## src/rtl/mem_access_unit.sv

```systemverilog
// Load/store unit: picks the highest-index ready memory instruction slot, computes
// its address, runs one memory handshake and writes back a stamp and any load result.
module mem_access_unit #(
  parameter int unsigned SLOTS   = 8,
  parameter int unsigned TIMEOUT = 16
) (
  input  logic                 clk,
  input  logic                 rst,
  input  logic [3*SLOTS-1:0]   reg_start_flat,
  input  logic [88*SLOTS-1:0]  reg_out_flat,
  output logic [3*SLOTS-1:0]   stamp_flat,
  output logic [SLOTS-1:0]     stamp_in,
  output logic [4:0]           reg_search_out10,
  input  logic [31:0]          reg_out10,
  output logic [4:0]           reg_search_out11,
  input  logic [31:0]          reg_out11,
  output logic [4:0]           reg_search_in10,
  output logic [31:0]          reg_in10,
  output logic                 reg_in10_start,
  output logic [31:0]          addr_b,
  output logic [3:0]           addr_b_start,
  output logic [31:0]          addr_b_write,
  input  logic [31:0]          addr_b_read,
  output logic                 mem_req,
  input  logic                 mem_ready,
  output logic                 busy,
  output logic                 fault
);

  localparam int unsigned IDX_W = (SLOTS > 1) ? $clog2(SLOTS) : 1;
  localparam int unsigned CNT_W = $clog2(TIMEOUT + 1);

  localparam logic [5:0] OP_LW = 6'b001010;
  localparam logic [5:0] OP_SW = 6'b001011;
  localparam logic [5:0] OP_LB = 6'b001100;
  localparam logic [5:0] OP_SB = 6'b001101;

  typedef enum logic [1:0] {S_IDLE, S_ADDR, S_MEM, S_WB} state_e;

  state_e             state_q, state_d;
  logic [IDX_W-1:0]   idx_q, idx_d;
  logic [5:0]         op_q, op_d;
  logic [4:0]         rs_q, rs_d, rt_q, rt_d;
  logic [15:0]        off_q, off_d;
  logic [31:0]        ea_q, ea_d, rtv_q, rtv_d;
  logic [CNT_W-1:0]   cnt_q, cnt_d;
  logic               mask_q, mask_d;
  logic               flt_d;

  logic [3*SLOTS-1:0] stamp_flat_q, stamp_flat_d;
  logic [SLOTS-1:0]   stamp_in_q, stamp_in_d;
  logic [4:0]         rs_out_q, rs_out_d, rt_out_q, rt_out_d, wr_addr_q, wr_addr_d;
  logic [31:0]        wr_data_q, wr_data_d, addr_q, addr_d, wdata_q, wdata_d;
  logic               wr_en_q, wr_en_d, req_q, req_d, busy_q, busy_d, fault_q, fault_d;
  logic [3:0]         strb_q, strb_d;

  logic               sel_valid;
  logic [IDX_W-1:0]   sel_idx;
  logic [5:0]         sel_op;
  logic [4:0]         sel_rs, sel_rt;
  logic [15:0]        sel_off;
  logic [87:0]        slot_instr;
  logic               unused_fields;
  logic [7:0]         ld_byte;

  function automatic logic op_supported(input logic [5:0] op);
    return (op == OP_LW) || (op == OP_SW) || (op == OP_LB) || (op == OP_SB);
  endfunction

  // Slot scan: later (higher) eligible slots overwrite earlier ones
  always_comb begin
    sel_valid     = 1'b0;
    sel_idx       = '0;
    sel_op        = '0;
    sel_rs        = '0;
    sel_rt        = '0;
    sel_off       = '0;
    slot_instr    = '0;
    unused_fields = 1'b0;
    for (int i = 0; i < int'(SLOTS); i++) begin
      slot_instr    = reg_out_flat[88*i +: 88];
      unused_fields = unused_fields ^ (^{slot_instr[71:67], slot_instr[50:0]});
      if (reg_start_flat[3*i +: 3] == 3'b010 && op_supported(slot_instr[87:82]) &&
          !(mask_q && idx_q == IDX_W'(i))) begin
        sel_valid = 1'b1;
        sel_idx   = IDX_W'(i);
        sel_op    = slot_instr[87:82];
        sel_rs    = slot_instr[81:77];
        sel_rt    = slot_instr[76:72];
        sel_off   = slot_instr[66:51];
      end
    end
  end

  always_comb begin
    case (ea_q[1:0])
      2'd0:    ld_byte = addr_b_read[7:0];
      2'd1:    ld_byte = addr_b_read[15:8];
      2'd2:    ld_byte = addr_b_read[23:16];
      default: ld_byte = addr_b_read[31:24];
    endcase
  end

  // Next state, latches and next values of every registered output
  always_comb begin
    state_d      = state_q;
    idx_d        = idx_q;
    op_d         = op_q;
    rs_d         = rs_q;
    rt_d         = rt_q;
    off_d        = off_q;
    ea_d         = ea_q;
    rtv_d        = rtv_q;
    cnt_d        = '0;
    mask_d       = 1'b0;
    flt_d        = 1'b0;
    stamp_flat_d = '0;
    stamp_in_d   = '0;
    rs_out_d     = '0;
    rt_out_d     = '0;
    wr_addr_d    = '0;
    wr_data_d    = '0;
    wr_en_d      = 1'b0;
    addr_d       = '0;
    strb_d       = '0;
    wdata_d      = '0;
    req_d        = 1'b0;
    fault_d      = 1'b0;

    case (state_q)
      S_IDLE: begin
        if (sel_valid) begin
          state_d = S_ADDR;
          idx_d   = sel_idx;
          op_d    = sel_op;
          rs_d    = sel_rs;
          rt_d    = sel_rt;
          off_d   = sel_off;
        end
      end
      S_ADDR: begin
        ea_d  = reg_out10 + {{16{off_q[15]}}, off_q};
        rtv_d = reg_out11;
        if ((op_q == OP_LW || op_q == OP_SW) && ea_d[1:0] != 2'b00) begin
          state_d = S_WB;
          flt_d   = 1'b1;
        end else begin
          state_d = S_MEM;
        end
      end
      S_MEM: begin
        if (mem_ready) begin
          state_d = S_WB;
        end else if (cnt_q == CNT_W'(TIMEOUT - 1)) begin
          state_d = S_WB;
          flt_d   = 1'b1;
        end else begin
          cnt_d = cnt_q + CNT_W'(1);
        end
      end
      S_WB: begin
        state_d = S_IDLE;
        mask_d  = 1'b1;
      end
      default: state_d = S_IDLE;
    endcase

    busy_d = (state_d != S_IDLE);

    if (state_d == S_ADDR) begin
      rs_out_d = rs_d;
      rt_out_d = rt_d;
    end

    // Memory-side outputs stay constant for the whole MEM phase
    if (state_d == S_MEM) begin
      req_d  = 1'b1;
      addr_d = ea_d;
      if (op_q == OP_SW) begin
        strb_d  = 4'b1111;
        wdata_d = rtv_d;
      end else if (op_q == OP_SB) begin
        strb_d  = 4'b0001 << ea_d[1:0];
        wdata_d = {4{rtv_d[7:0]}};
      end
    end

    if (state_d == S_WB) begin
      stamp_in_d[idx_q]                  = 1'b1;
      stamp_flat_d[3*32'(idx_q) +: 3]    = flt_d ? 3'b111 : 3'b011;
      fault_d                            = flt_d;
      if (!flt_d && (op_q == OP_LW || op_q == OP_LB) && rt_q != 5'd0) begin
        wr_en_d   = 1'b1;
        wr_addr_d = rt_q;
        wr_data_d = (op_q == OP_LB) ? {{24{ld_byte[7]}}, ld_byte} : addr_b_read;
      end
    end
  end

  always_ff @(posedge clk) begin
    if (rst) begin
      state_q      <= S_IDLE;
      idx_q        <= '0;
      op_q         <= '0;
      rs_q         <= '0;
      rt_q         <= '0;
      off_q        <= '0;
      ea_q         <= '0;
      rtv_q        <= '0;
      cnt_q        <= '0;
      mask_q       <= 1'b0;
      stamp_flat_q <= '0;
      stamp_in_q   <= '0;
      rs_out_q     <= '0;
      rt_out_q     <= '0;
      wr_addr_q    <= '0;
      wr_data_q    <= '0;
      wr_en_q      <= 1'b0;
      addr_q       <= '0;
      strb_q       <= '0;
      wdata_q      <= '0;
      req_q        <= 1'b0;
      busy_q       <= 1'b0;
      fault_q      <= 1'b0;
    end else begin
      state_q      <= state_d;
      idx_q        <= idx_d;
      op_q         <= op_d;
      rs_q         <= rs_d;
      rt_q         <= rt_d;
      off_q        <= off_d;
      ea_q         <= ea_d;
      rtv_q        <= rtv_d;
      cnt_q        <= cnt_d;
      mask_q       <= mask_d;
      stamp_flat_q <= stamp_flat_d;
      stamp_in_q   <= stamp_in_d;
      rs_out_q     <= rs_out_d;
      rt_out_q     <= rt_out_d;
      wr_addr_q    <= wr_addr_d;
      wr_data_q    <= wr_data_d;
      wr_en_q      <= wr_en_d;
      addr_q       <= addr_d;
      strb_q       <= strb_d;
      wdata_q      <= wdata_d;
      req_q        <= req_d;
      busy_q       <= busy_d;
      fault_q      <= fault_d;
    end
  end

  assign stamp_flat       = stamp_flat_q;
  assign stamp_in         = stamp_in_q;
  assign reg_search_out10 = rs_out_q;
  assign reg_search_out11 = rt_out_q;
  assign reg_search_in10  = wr_addr_q;
  assign reg_in10         = wr_data_q;
  assign reg_in10_start   = wr_en_q;
  assign addr_b           = addr_q;
  assign addr_b_start     = strb_q;
  assign addr_b_write     = wdata_q;
  assign mem_req          = req_q;
  assign busy             = busy_q;
  assign fault            = fault_q;

endmodule

```

## config.mk

```make
export PLATFORM = ihp-sg13g2
export DESIGN_NAME = mem_access_unit
export DESIGN_NICKNAME = d
export VERILOG_FILES = /design/src/rtl/mem_access_unit.sv
export SDC_FILE = /design/constraint.sdc
export NUM_CORES = 1
export LEC_CHECK = 0
export BUFFER_PORTS_ARGS = -buffer_cell sg13g2_buf_2
export CAP_MARGIN = 0
export CORE_AREA = 18 18 314 317
export DETAILED_ROUTE_END_ITERATION = 16
export DIE_AREA = 0 0 332 335
export HOLD_SLACK_MARGIN = 0.02
export SLEW_MARGIN = 20
export SYNTH_ARGS = -nofsm -noshare
export SYNTH_HDL_FRONTEND = slang
export SYNTH_SLANG_ARGS = --single-unit
```

## constraint.sdc

```tcl
create_clock -name clk -period 1.5 [get_ports clk]
set_input_delay 0.225 -clock clk [delete_from_list [all_inputs] [get_ports clk]]
set_output_delay 0.225 -clock clk [all_outputs]
set_load 0.005 [all_outputs]
```

## ihp-sg13g2_excerpts/config.mk

```make
# Excerpt of ihp-sg13g2/config.mk
# A value set with ?= is a default, which the design's own settings replace.
export DONT_USE_CELLS += \
sg13g2_lgcp_1 \
sg13g2_sighold \
sg13g2_slgcp_1 \
sg13g2_dfrbp_2
export IO_PLACER_V ?= Metal2
export IO_PLACER_H ?= Metal3
export MIN_ROUTING_LAYER    ?= Metal2
export MAX_ROUTING_LAYER    ?= Metal5
```

## ihp-sg13g2_excerpts/tech.lef

```lef
# Excerpt of ihp-sg13g2/lef/sg13g2_tech.lef
LAYER Metal2
  TYPE ROUTING ;
  DIRECTION VERTICAL ;
  PITCH 0.48 ;
  WIDTH 0.20 ;
END Metal2
LAYER Metal3
  TYPE ROUTING ;
  DIRECTION HORIZONTAL ;
  PITCH 0.42 ;
  WIDTH 0.20 ;
END Metal3
LAYER Metal4
  TYPE ROUTING ;
  DIRECTION VERTICAL ;
  PITCH 0.48 ;
  WIDTH 0.20 ;
END Metal4
LAYER Metal5
  TYPE ROUTING ;
  DIRECTION HORIZONTAL ;
  PITCH 0.42 ;
  WIDTH 0.20 ;
END Metal5
# Excerpt of ihp-sg13g2/lef/sg13g2_stdcell.lef
SITE CoreSite
  CLASS CORE ;
  SIZE 0.48 BY 3.78 ;
END CoreSite
```

## ihp-sg13g2_excerpts/setRC.tcl

```tcl
# Excerpt of ihp-sg13g2/setRC.tcl
# Resistance in kohm and capacitance in pF, per um of wire. Final timing uses extracted values instead.
set_layer_rc -layer Metal2 -resistance 2.53519E-03 -capacitance 1.69121E-04
set_layer_rc -layer Metal3 -resistance 1.54329E-03 -capacitance 1.82832E-04
set_layer_rc -layer Metal4 -resistance 6.31424E-04 -capacitance 1.66454E-04
set_layer_rc -layer Metal5 -resistance 6.84051E-04 -capacitance 8.57431E-05
set_wire_rc -signal -resistance 2.07259E-03 -capacitance 1.73072E-04
set_wire_rc -clock -resistance 2.48603E-03 -capacitance 1.44812E-04
```

## ihp-sg13g2_excerpts/cells.lib

```liberty
/* An excerpt, not the whole library; the values are those that the flow read. Cells: for some kinds
   of gate, the type with the most instances after synthesis. Some cells of the worst setup path
   after layout are included. Some of that path's arcs have their delay table, in full. Where
   several tables fit an arc's edges, the slowest sets its delay; tables that set no delay on this
   path are left out. Further tables are examples, with their first few index points only.
   Everything else is left out. */
/* ihp-sg13g2/lib/sg13g2_stdcell_typ_1p20V_25C.lib */
library (sg13g2_stdcell_typ_1p20V_25C) {
  delay_model : table_lookup;
  capacitive_load_unit (1,pf);
  leakage_power_unit : "1pW";
  time_unit : "1ns";
  voltage_unit : "1V";
  input_threshold_pct_fall : 50;
  input_threshold_pct_rise : 50;
  nom_temperature : 25;
  nom_voltage : 1.2;
  output_threshold_pct_fall : 50;
  output_threshold_pct_rise : 50;
  slew_lower_threshold_pct_fall : 20;
  slew_lower_threshold_pct_rise : 20;
  slew_upper_threshold_pct_fall : 80;
  slew_upper_threshold_pct_rise : 80;
  operating_conditions (sg13g2_stdcell_typ_1p20V_25C) {
    process : 1;
    temperature : 25;
    voltage : 1.2;
  }
  lu_table_template (TIMING_DELAY_7x7ds1) {
    variable_1 : input_net_transition;
    variable_2 : total_output_net_capacitance;
  }
  power_lut_template (passive_POWER_7x1ds1) {
    variable_1 : input_transition_time;
  }
  cell (sg13g2_a22oi_1) {
    area : 10.8486;
    pin (Y) {
      direction : "output";
      function : "!((A1*A2)+(B1*B2))";
      timing () {
        related_pin : "B2";
        timing_sense : negative_unate;
        timing_type : combinational;
        when : "(A1 * !A2)";
        cell_rise (TIMING_DELAY_7x7ds1) {
          index_1 ("0.0186, 0.0966, 0.174, 0.3294, 0.6408, 1.263, 2.5074");
          index_2 ("0.001, 0.0234, 0.039, 0.0648, 0.108, 0.18, 0.3");
          values ( \
            "0.0488768, 0.181292, 0.271338, 0.41983, 0.66821, 1.08206, 1.77091", \
            "0.0767183, 0.216653, 0.307048, 0.455959, 0.704842, 1.11851, 1.80894", \
            "0.0944001, 0.250369, 0.341671, 0.49049, 0.739276, 1.15394, 1.84245", \
            "0.118289, 0.310258, 0.410019, 0.563008, 0.81227, 1.22599, 1.91567", \
            "0.150558, 0.4019, 0.523683, 0.69707, 0.958837, 1.37604, 2.06512", \
            "0.191179, 0.527392, 0.684325, 0.902302, 1.20882, 1.66016, 2.35871", \
            "0.240286, 0.68933, 0.902984, 1.18863, 1.58235, 2.12844, 2.91052" \
          );
        }
      }
    }
    pin (A1) {
      direction : "input";
      capacitance : 0.00310361;
      rise_capacitance : 0.00308057;
      fall_capacitance : 0.00312665;
    }
    pin (A2) {
      direction : "input";
      capacitance : 0.00309569;
      rise_capacitance : 0.00314706;
      fall_capacitance : 0.00304433;
    }
    pin (B1) {
      direction : "input";
      capacitance : 0.00303787;
      rise_capacitance : 0.00317505;
      fall_capacitance : 0.0029007;
    }
    pin (B2) {
      direction : "input";
      capacitance : 0.00301539;
      rise_capacitance : 0.00307879;
      fall_capacitance : 0.002952;
    }
  }
  cell (sg13g2_dfrbpq_1) {
    area : 48.9888;
    cell_leakage_power : 510.516;
    pin (Q) {
      direction : "output";
      function : "IQ";
    }
    pin (CLK) {
      direction : "input";
      capacitance : 0.00276968;
      rise_capacitance : 0.00296935;
      fall_capacitance : 0.00253673;
      internal_power () {
        rise_power (passive_POWER_7x1ds1) {
          index_1 ("0.0186, 0.0966, 0.174");
          values ( \
            "0.0110468, 0.0106605, 0.0106869" \
          );
        }
      }
    }
    pin (D) {
      direction : "input";
      capacitance : 0.00141962;
      rise_capacitance : 0.00140953;
      fall_capacitance : 0.00142972;
    }
    pin (RESET_B) {
      direction : "input";
      capacitance : 0.00508666;
      rise_capacitance : 0.00509659;
      fall_capacitance : 0.00507838;
    }
    ff (IQ,IQN) {
      clear : "RESET_B'";
      clocked_on : "CLK";
      next_state : "D";
    }
  }
  cell (sg13g2_nand2_1) {
    area : 7.2576;
    cell_leakage_power : 81.2456;
    pin (Y) {
      direction : "output";
      function : "!(A*B)";
    }
    pin (A) {
      direction : "input";
      capacitance : 0.00288593;
      rise_capacitance : 0.00292764;
      fall_capacitance : 0.00284422;
    }
    pin (B) {
      direction : "input";
      capacitance : 0.00297812;
      rise_capacitance : 0.00309603;
      fall_capacitance : 0.0028602;
    }
  }
  cell (sg13g2_nand4_1) {
    area : 10.8864;
    pin (Y) {
      direction : "output";
      function : "!(A*B*C*D)";
      timing () {
        related_pin : "B";
        timing_sense : negative_unate;
        timing_type : combinational;
        cell_fall (TIMING_DELAY_7x7ds1) {
          index_1 ("0.0186, 0.0966, 0.174, 0.3294, 0.6408, 1.263, 2.5074");
          index_2 ("0.001, 0.0234, 0.039, 0.0648, 0.108, 0.18, 0.3");
          values ( \
            "0.0712232, 0.249198, 0.371532, 0.573904, 0.912287, 1.4768, 2.41725", \
            "0.0971045, 0.281225, 0.404159, 0.607289, 0.945852, 1.51009, 2.45048", \
            "0.115536, 0.311595, 0.435433, 0.638403, 0.97753, 1.54208, 2.48256", \
            "0.142168, 0.366828, 0.495835, 0.701153, 1.0408, 1.60588, 2.54714", \
            "0.179651, 0.458491, 0.602686, 0.821321, 1.16821, 1.73442, 2.67545", \
            "0.235331, 0.597597, 0.774187, 1.02576, 1.4034, 1.98936, 2.93715", \
            "0.322433, 0.80121, 1.02814, 1.34115, 1.78887, 2.44142, 3.4374" \
          );
        }
      }
    }
    pin (A) {
      direction : "input";
      capacitance : 0.00287103;
      rise_capacitance : 0.00290247;
      fall_capacitance : 0.00283958;
    }
    pin (B) {
      direction : "input";
      capacitance : 0.00301034;
      rise_capacitance : 0.00310698;
      fall_capacitance : 0.00291369;
    }
    pin (C) {
      direction : "input";
      capacitance : 0.00302907;
      rise_capacitance : 0.00313842;
      fall_capacitance : 0.00291972;
    }
    pin (D) {
      direction : "input";
      capacitance : 0.00299934;
      rise_capacitance : 0.00312127;
      fall_capacitance : 0.00287742;
    }
  }
  cell (sg13g2_nor2_1) {
    area : 7.2576;
    cell_leakage_power : 82.9235;
    pin (Y) {
      direction : "output";
      function : "!(A+B)";
    }
    pin (A) {
      direction : "input";
      capacitance : 0.00304068;
      rise_capacitance : 0.00301218;
      fall_capacitance : 0.00306918;
    }
    pin (B) {
      direction : "input";
      capacitance : 0.00291906;
      rise_capacitance : 0.00299277;
      fall_capacitance : 0.00284534;
    }
  }
}
```

After elaboration in Yosys (flattened, before gate mapping). Cells that the tools add are included.

Bits in registers: 258. Logic and storage cells: 247. Bits of input ports: 827.

Reductions and logical operators: 75. Mux-type cells: 74. Order comparisons: 2. Shifts and indexed selects: 3. $mul: 1. Add/sub/neg operators: 3. Eq/ne operators: 60. Bitwise operators: 6.

Operator list (number): == test 6 x 4 -> 1 bit (second input constant) (36); 2-to-1 mux 32 bit (5); 2-to-1 mux 16 bit (8); 2-to-1 mux 5 bit (20); 2-to-1 mux 6 bit (8); negation 5 -> 34 bit (1); variable shift 3 x 34 -> 24 bit (first input constant) (1); indexed part select 3 x 34 -> 24 bit (1); adder 32 bit (1); == test 3 x 2 -> 1 bit (second input constant) (10); logical AND 1 bit (28); logical OR 1 bit (26); bitwise AND 24 bit (1); one-hot mux 8 bit (3 select lines) (1); 2-to-1 mux 3 bit (7); 2-to-1 mux 1 bit (17); == test 3 bit (second input constant) (4); == test 2 bit (second input constant) (5); logical NOT 1 bit (9); 2-to-1 mux 4 bit (2); one-hot mux 2 bit (4 select lines) (1); == test 2 x 1 -> 1 bit (second input constant) (3); 2-to-1 mux 2 bit (3); OR reduction 2 bit (3); other kinds (17) (23).

Longest topological paths before layout.
Word-level depth: 19. Gate-level depth with buffers: 13. Mapped depth without buffers: 11.

Least setup slack after synthesis. No wires, ideal clock.

Path kind: input -> register. Start point: input port reg_out10[16]. End point: register ea_q[28]. Slack: -0.085 ns. Required time: 1.383 ns. Library setup time: 0.117 ns. Stages: 10. Arrival time: 1.468 ns. Buffers on the path: 2. Path through: buf_8 nor2b_1 buf_4 nand4_1 a221oi_1 and3_1 a221oi_1 mux2_1 nand4_1 and2_1.

Longest elaborated chain between the ends: 2.

Ends and longest elaborated chain: start, declared (line 14) `input logic [31:0] reg_out10,`; adder 32 bit (line 142) `ea_d = reg_out10 + {{16{off_q[15]}}, off_q};`; 2-to-1 mux 32 bit (line 130) `case (state_q)`; end signal, assigned (line 208) `ea_q <= '0;`; end signal, assigned (line 232) `ea_q <= ea_d;`; end, declared (line 45) `logic [31:0] ea_q, ea_d, rtv_q, rtv_d;`.

No other way between the ends. A chain may end at the register's enable or synchronous reset.

Worst setup path in the final report.
Start point: register off_q[1]. End point: register addr_q[28], in the netlist addr_b[28].

Longest elaborated chain between the ends: 8.

Ends and longest elaborated chain: start, declared (line 44) `logic [15:0] off_q, off_d;`; start signal, assigned (line 207) `off_q <= '0;`; start signal, assigned (line 231) `off_q <= off_d;`; adder 32 bit (*) (line 142); nonzero test 2 bit (line 144) `if ((op_q == OP_LW || op_q == OP_SW) && ea_d[1:0] != 2'b00) begin`; logical AND 1 bit (line 144); 2-to-1 mux 1 bit (line 144); one-hot mux 2 bit (4 select lines) (line 130); == test 2 bit (line 176) `if (state_d == S_MEM) begin`; NOT 1 bit (no line); OR reduction 2 bit (no line); end signal, assigned (line 243) `addr_q <= addr_d;`; end, declared (line 53) `logic [31:0] wr_data_q, wr_data_d, addr_q, addr_d, wdata_q, wdata_d;`.

Every way passes the cells marked *; elsewhere a longest branch is shown, timed or not.

Cells and area after synthesis, for the excerpt's cell types.
Cells by type: dfrbpq_1 (number 235, area 11512.4 µm²); nor2_1 (number 127, area 921.7 µm²); nand2_1 (number 119, area 863.7 µm²); a22oi_1 (number 31, area 336.3 µm²); nand4_1 (number 21, area 228.6 µm²); types not in the excerpt (32) (number 1044, area 11020.7 µm²); all cells (number 1577, area 24883.3 µm²).

Slew, load and delay along the final worst setup path. With extracted wires. A load is pins plus wire; the timer also models wire resistance, so a delay can differ from the table's value at that load.

Path kind: register -> register. Clock arrival at the launching flip-flop: 0.2615 ns.

Arcs: dfrbpq_2 (timing arc CLK to Q, transitions rise to fall, input wire delay 0.0000 ns, input slew 0.0241 ns, fanout 4, load capacitance 0.0148 pF, arc delay 0.1882 ns, arrival at the output 0.4497 ns); a22oi_1 (timing arc B2 to Y, transitions fall to rise, input wire delay 0.0001 ns, input slew 0.0357 ns, fanout 2, load capacitance 0.0160 pF, arc delay 0.1447 ns, arrival at the output 0.5945 ns); o21ai_1 (timing arc A1 to Y, transitions rise to fall, input wire delay 0.0003 ns, input slew 0.1665 ns, fanout 3, load capacitance 0.0161 pF, arc delay 0.1658 ns, arrival at the output 0.7606 ns); buf_1 (timing arc A to X, transitions fall to fall, input wire delay 0.0003 ns, input slew 0.1231 ns, fanout 1, load capacitance 0.0041 pF, arc delay 0.1003 ns, arrival at the output 0.8612 ns); a22oi_1 (timing arc A1 to Y, transitions fall to rise, input wire delay 0.0000 ns, input slew 0.0263 ns, fanout 3, load capacitance 0.0206 pF, arc delay 0.1718 ns, arrival at the output 1.0330 ns); a21o_2 (timing arc A2 to X, transitions rise to rise, input wire delay 0.0004 ns, input slew 0.2030 ns, fanout 5, load capacitance 0.0386 pF, arc delay 0.2218 ns, arrival at the output 1.2552 ns); nand4_1 (timing arc B to Y, transitions rise to fall, input wire delay 0.0014 ns, input slew 0.0953 ns, fanout 1, load capacitance 0.0096 pF, arc delay 0.1668 ns, arrival at the output 1.4233 ns); mux2_1 (timing arc S to X, transitions fall to rise, input wire delay 0.0001 ns, input slew 0.1419 ns, fanout 1, load capacitance 0.0046 pF, arc delay 0.1721 ns, arrival at the output 1.5956 ns); nand4_1 (timing arc C to Y, transitions rise to fall, input wire delay 0.0000 ns, input slew 0.0390 ns, fanout 2, load capacitance 0.0128 pF, arc delay 0.1798 ns, arrival at the output 1.7754 ns); and2_1 (timing arc B to X, transitions fall to fall, input wire delay 0.0002 ns, input slew 0.1698 ns, fanout 1, load capacitance 0.0034 pF, arc delay 0.1260 ns, arrival at the output 1.9016 ns).

Arrival time: 1.9016 ns. Required time: 1.6447 ns. Slack: -0.2569 ns.

==> results.py <==
metrics = {
    "sta": {
        "fin_setup_tns_ps": -25900,
        "maxSlewViolCount": 0,
        "timing.final.crit_share_pct": 117,
        "max_freq_ghz": 0.569,
        "period_needed_ps": 1760,
        "hold_slack_ps": 153,
        "rsz0062_at_grt": "yes",
        "skew_ps": 7.62,
        "finalHoldViolations": 0,
        "setup_viol": 168,
        "maxSlewHeadroom_pct": 86.5,
        "tightestPinTransition_ps": 339,
        "drv_fanout": 0,
        "worst_slack_ps": -257,
    },
    "grt": {
        "grt_pass1_vias": 16100,
        "antenna_found_initial": 0,
        "grt_pass1_wl_um": 129000,
        "grtUsageTotal_pct": 10.4,
        "overflow": 0,
        "grt_max_degree": 9,
    },
    "logic_synthesis": {
        "synth_largest_area_cell": "dfrbpq_1",
        "synth.top_cell.area_share_pct": 46.3,
        "yosysWarnings": 1,
        "synth.area.top_cells": "dfrbpq_1 (46%), a221oi_1 (4.5%), a21oi_1 (4.0%)",
        "syn_area_sq_um": 24900,
        "yosysMostFrequentCell": "dfrbpq_1",
        "syn_avg_cell_area_sq_um": 15.8,
        "ys_types": 37,
        "yosys-top-cells-count": "dfrbpq_1 (235), nor2_1 (127), nand2_1 (119)",
        "synth_ff_type": "dfrbpq_1",
        "synth_cells": 1577,
        "seq_area_frac_synth_pct": 46.3,
        "yosys_register_bits": 235,
    },
    "floorplan": {
        "io_pins": 978,
        "num_rows": 78,
        "core_area_sq_um": 87200,
        "dieWidth_um": 332,
        "taps": 0,
        "dieArea_sq_um": 111000,
        "fp.dieH_um": 335,
        "start_util_pct": 28.5,
    },
    "power_and_ir_drop": {
        "ir_drop_mv": 9.48,
        "leakagePower_nw": 3330,
        "power_density_nw_per_um2": 425,
    },
    "worst_setup_path": {
        "start_kind": "flop",
        "required_ps": 1640,
        "cp.arrival_ps": 1900,
        "r2r-end": "addr_b[28]",
        "endpoint_kind": "flop",
        "r2r_slack_ps": -260,
        "r2r_start": "off_q[1]",
        "critical_path_class": "reg2reg",
        "reg2reg_depth": 9,
        "cp_max_fo": 5,
    },
    "detailed_routing": {
        "wirelength_um": 91700,
        "viasPerCell": 5.79,
        "routed-wl-metal3_um": 43100,
        "drt_iter0_drc": 1428,
        "dr.pass1.iters": 8,
        "drc": 0,
        "vias": 15900,
        "highest_layer": "Metal5",
        "wl_metal2_um": 42200,
        "wl_metal4_um": 6170,
        "avgRoutedWirePerCell_um": 33.4,
        "antenna_left": 0,
    },
    "final_layout": {
        "final_cell_count_no_fill": 2749,
        "drive_gt1_share_pct": 34.0,
        "nets": 3575,
        "regArea_sq_um": 11500,
        "fin_area_sq_um": 38300,
        "multi_input_area_sq_um": 12400,
        "syn_to_final_growth_pct": 53.7,
        "fillCellCount": 5277,
        "antennaDiodeCount": 0,
    },
    "clock_tree": {
        "postCtsHoldBufs": 0,
        "cts-buffers-inserted": 39,
        "clk_latency_ps": 270,
        "clk_root_buffer_cell": "buf_16",
        "cts_buffer_depth": 3,
        "clk_pin_slew_ps": 20,
        "cts.sinks": 235,
        "cts_tree": "done",
        "cts_max_level": 3,
    },
    "worst_hold_path": {
        "hold_depth": 3,
        "hold_class": "in2reg",
        "hold_end": "reg_in10[27]",
        "hp-start": "addr_b_read[27]",
    },
    "run": {
        "cap_violations": 0,
    },
    "place": {
        "placedInstanceArea_sq_um": 33900,
        "place_congestion": 0.688,
        "port_buffers": 529,
        "dpl.hpwl_um": 77000,
        "dpl.cell_count": 2637,
    },
    "run_status": {
        "status": "finished with violations",
        "violations": "setup timing",
    },
}
state kept, by name (all words and copies together) (netlist names):
name / count
ea_q: 32
reg_search_out10: 5
cnt_q: 5
reg_search_in10: 5
rtv_q: 32
op_q: 4
rt_q: 5
state_q: 2
addr_b_start: 4
mem_req: 1
fault: 1
reg_search_out11: 5
idx_q: 3
reg_in10: 32
busy: 1
stamp_flat: 16
reg_in10_start: 1
off_q: 16
mask_q: 1
addr_b: 32
addr_b_write: 32
layout by cell type (no fill, tap or decap), types with 57 or more instances in the layout:
cell type,n
a21oi_1,57
tiehi,235
buf_2,624
nor3_1,70
a221oi_1,77
o21ai_1,102
nand2_1,103
nand3_1,57
buf_8,65
buf_1,341
nor2_1,93
and2_1,89
dfrbpq_1,230
worst max-delay path by stage:
stage | start | to | depth (start not counted)
final | off_q[1] | addr_b[28] | 9
after global routing | off_q[0] | ea_q[21] | 11
after CTS | off_q[0] | addr_b[21] | 11
after detailed placement | reg_out_flat[702] | reg_search_out11[3] | 11
after global placement | reg_out10[1] | addr_b_write[15] | 15
after floorplan | off_q[0] | ea_q[20] | 11
layer usage:
layer | GRT usage [%] | vias up
Metal1 | - | 7834
Metal2 | 23.8 | 7324
Metal3 | 17.5 | 726
Metal4 | 0.920 | 32
Metal5 | 0 | -
stage by stage:
step	setup WS (ps)	total power, mW	utilization [%]
floorplan	-61.3	9.34	-
finish	-257	16.3	43.9
global placement	-580	10.1	38.8
detailed placement	-606	10.1	38.8
CTS	-194	16.3	42.8
global route	-357	16.7	43.9
power breakdown:
group | switching (mW) | internal [mW]
clock network | 1.99 | 4.07
registers | 0.0409 | 8.62
logic | 0.797 | 0.748
total | 2.83 | 13.4
cell type report:
class	instances	area share (%)
Clock buffer	42	4.98
Inverter	39	0.579
Multi-Input combinational cell	1140	32.4
Sequential cell	235	30.1
Tie cell	235	4.46
Timing Repair Buffer	1058	27.5
cell families after synthesis:
group | count (synthesis) | synth area share (%)
AO/OA/AOI/OAI | 376 | 16.5
XOR/XNOR | 42 | 2.45
buffers and inverters | 201 | 6.86
flip-flops | 235 | 46.3
multiplexers | 50 | 3.73
other | 1 | 0.0292
AND/OR/NAND/NOR | 672 | 24.2
critical path: stages, from the launching register on:
cell and delay [ps]:
dfrbpq_2 190, a22oi_1 140, o21ai_1 170, buf_1 100
a22oi_1 170, a21o_2 220, nand4_1 170, mux2_1 170
nand4_1 180, and2_1 130
what timing repair did:
action,4_1_cts,5_1_grt
pin swaps,116,106
hold endpoints to repair,0,0
setup buffers,51,48
endpoints found under the setup margin,179,188
gates resized for setup,209,126
Power figures use the tool's default switching activity.
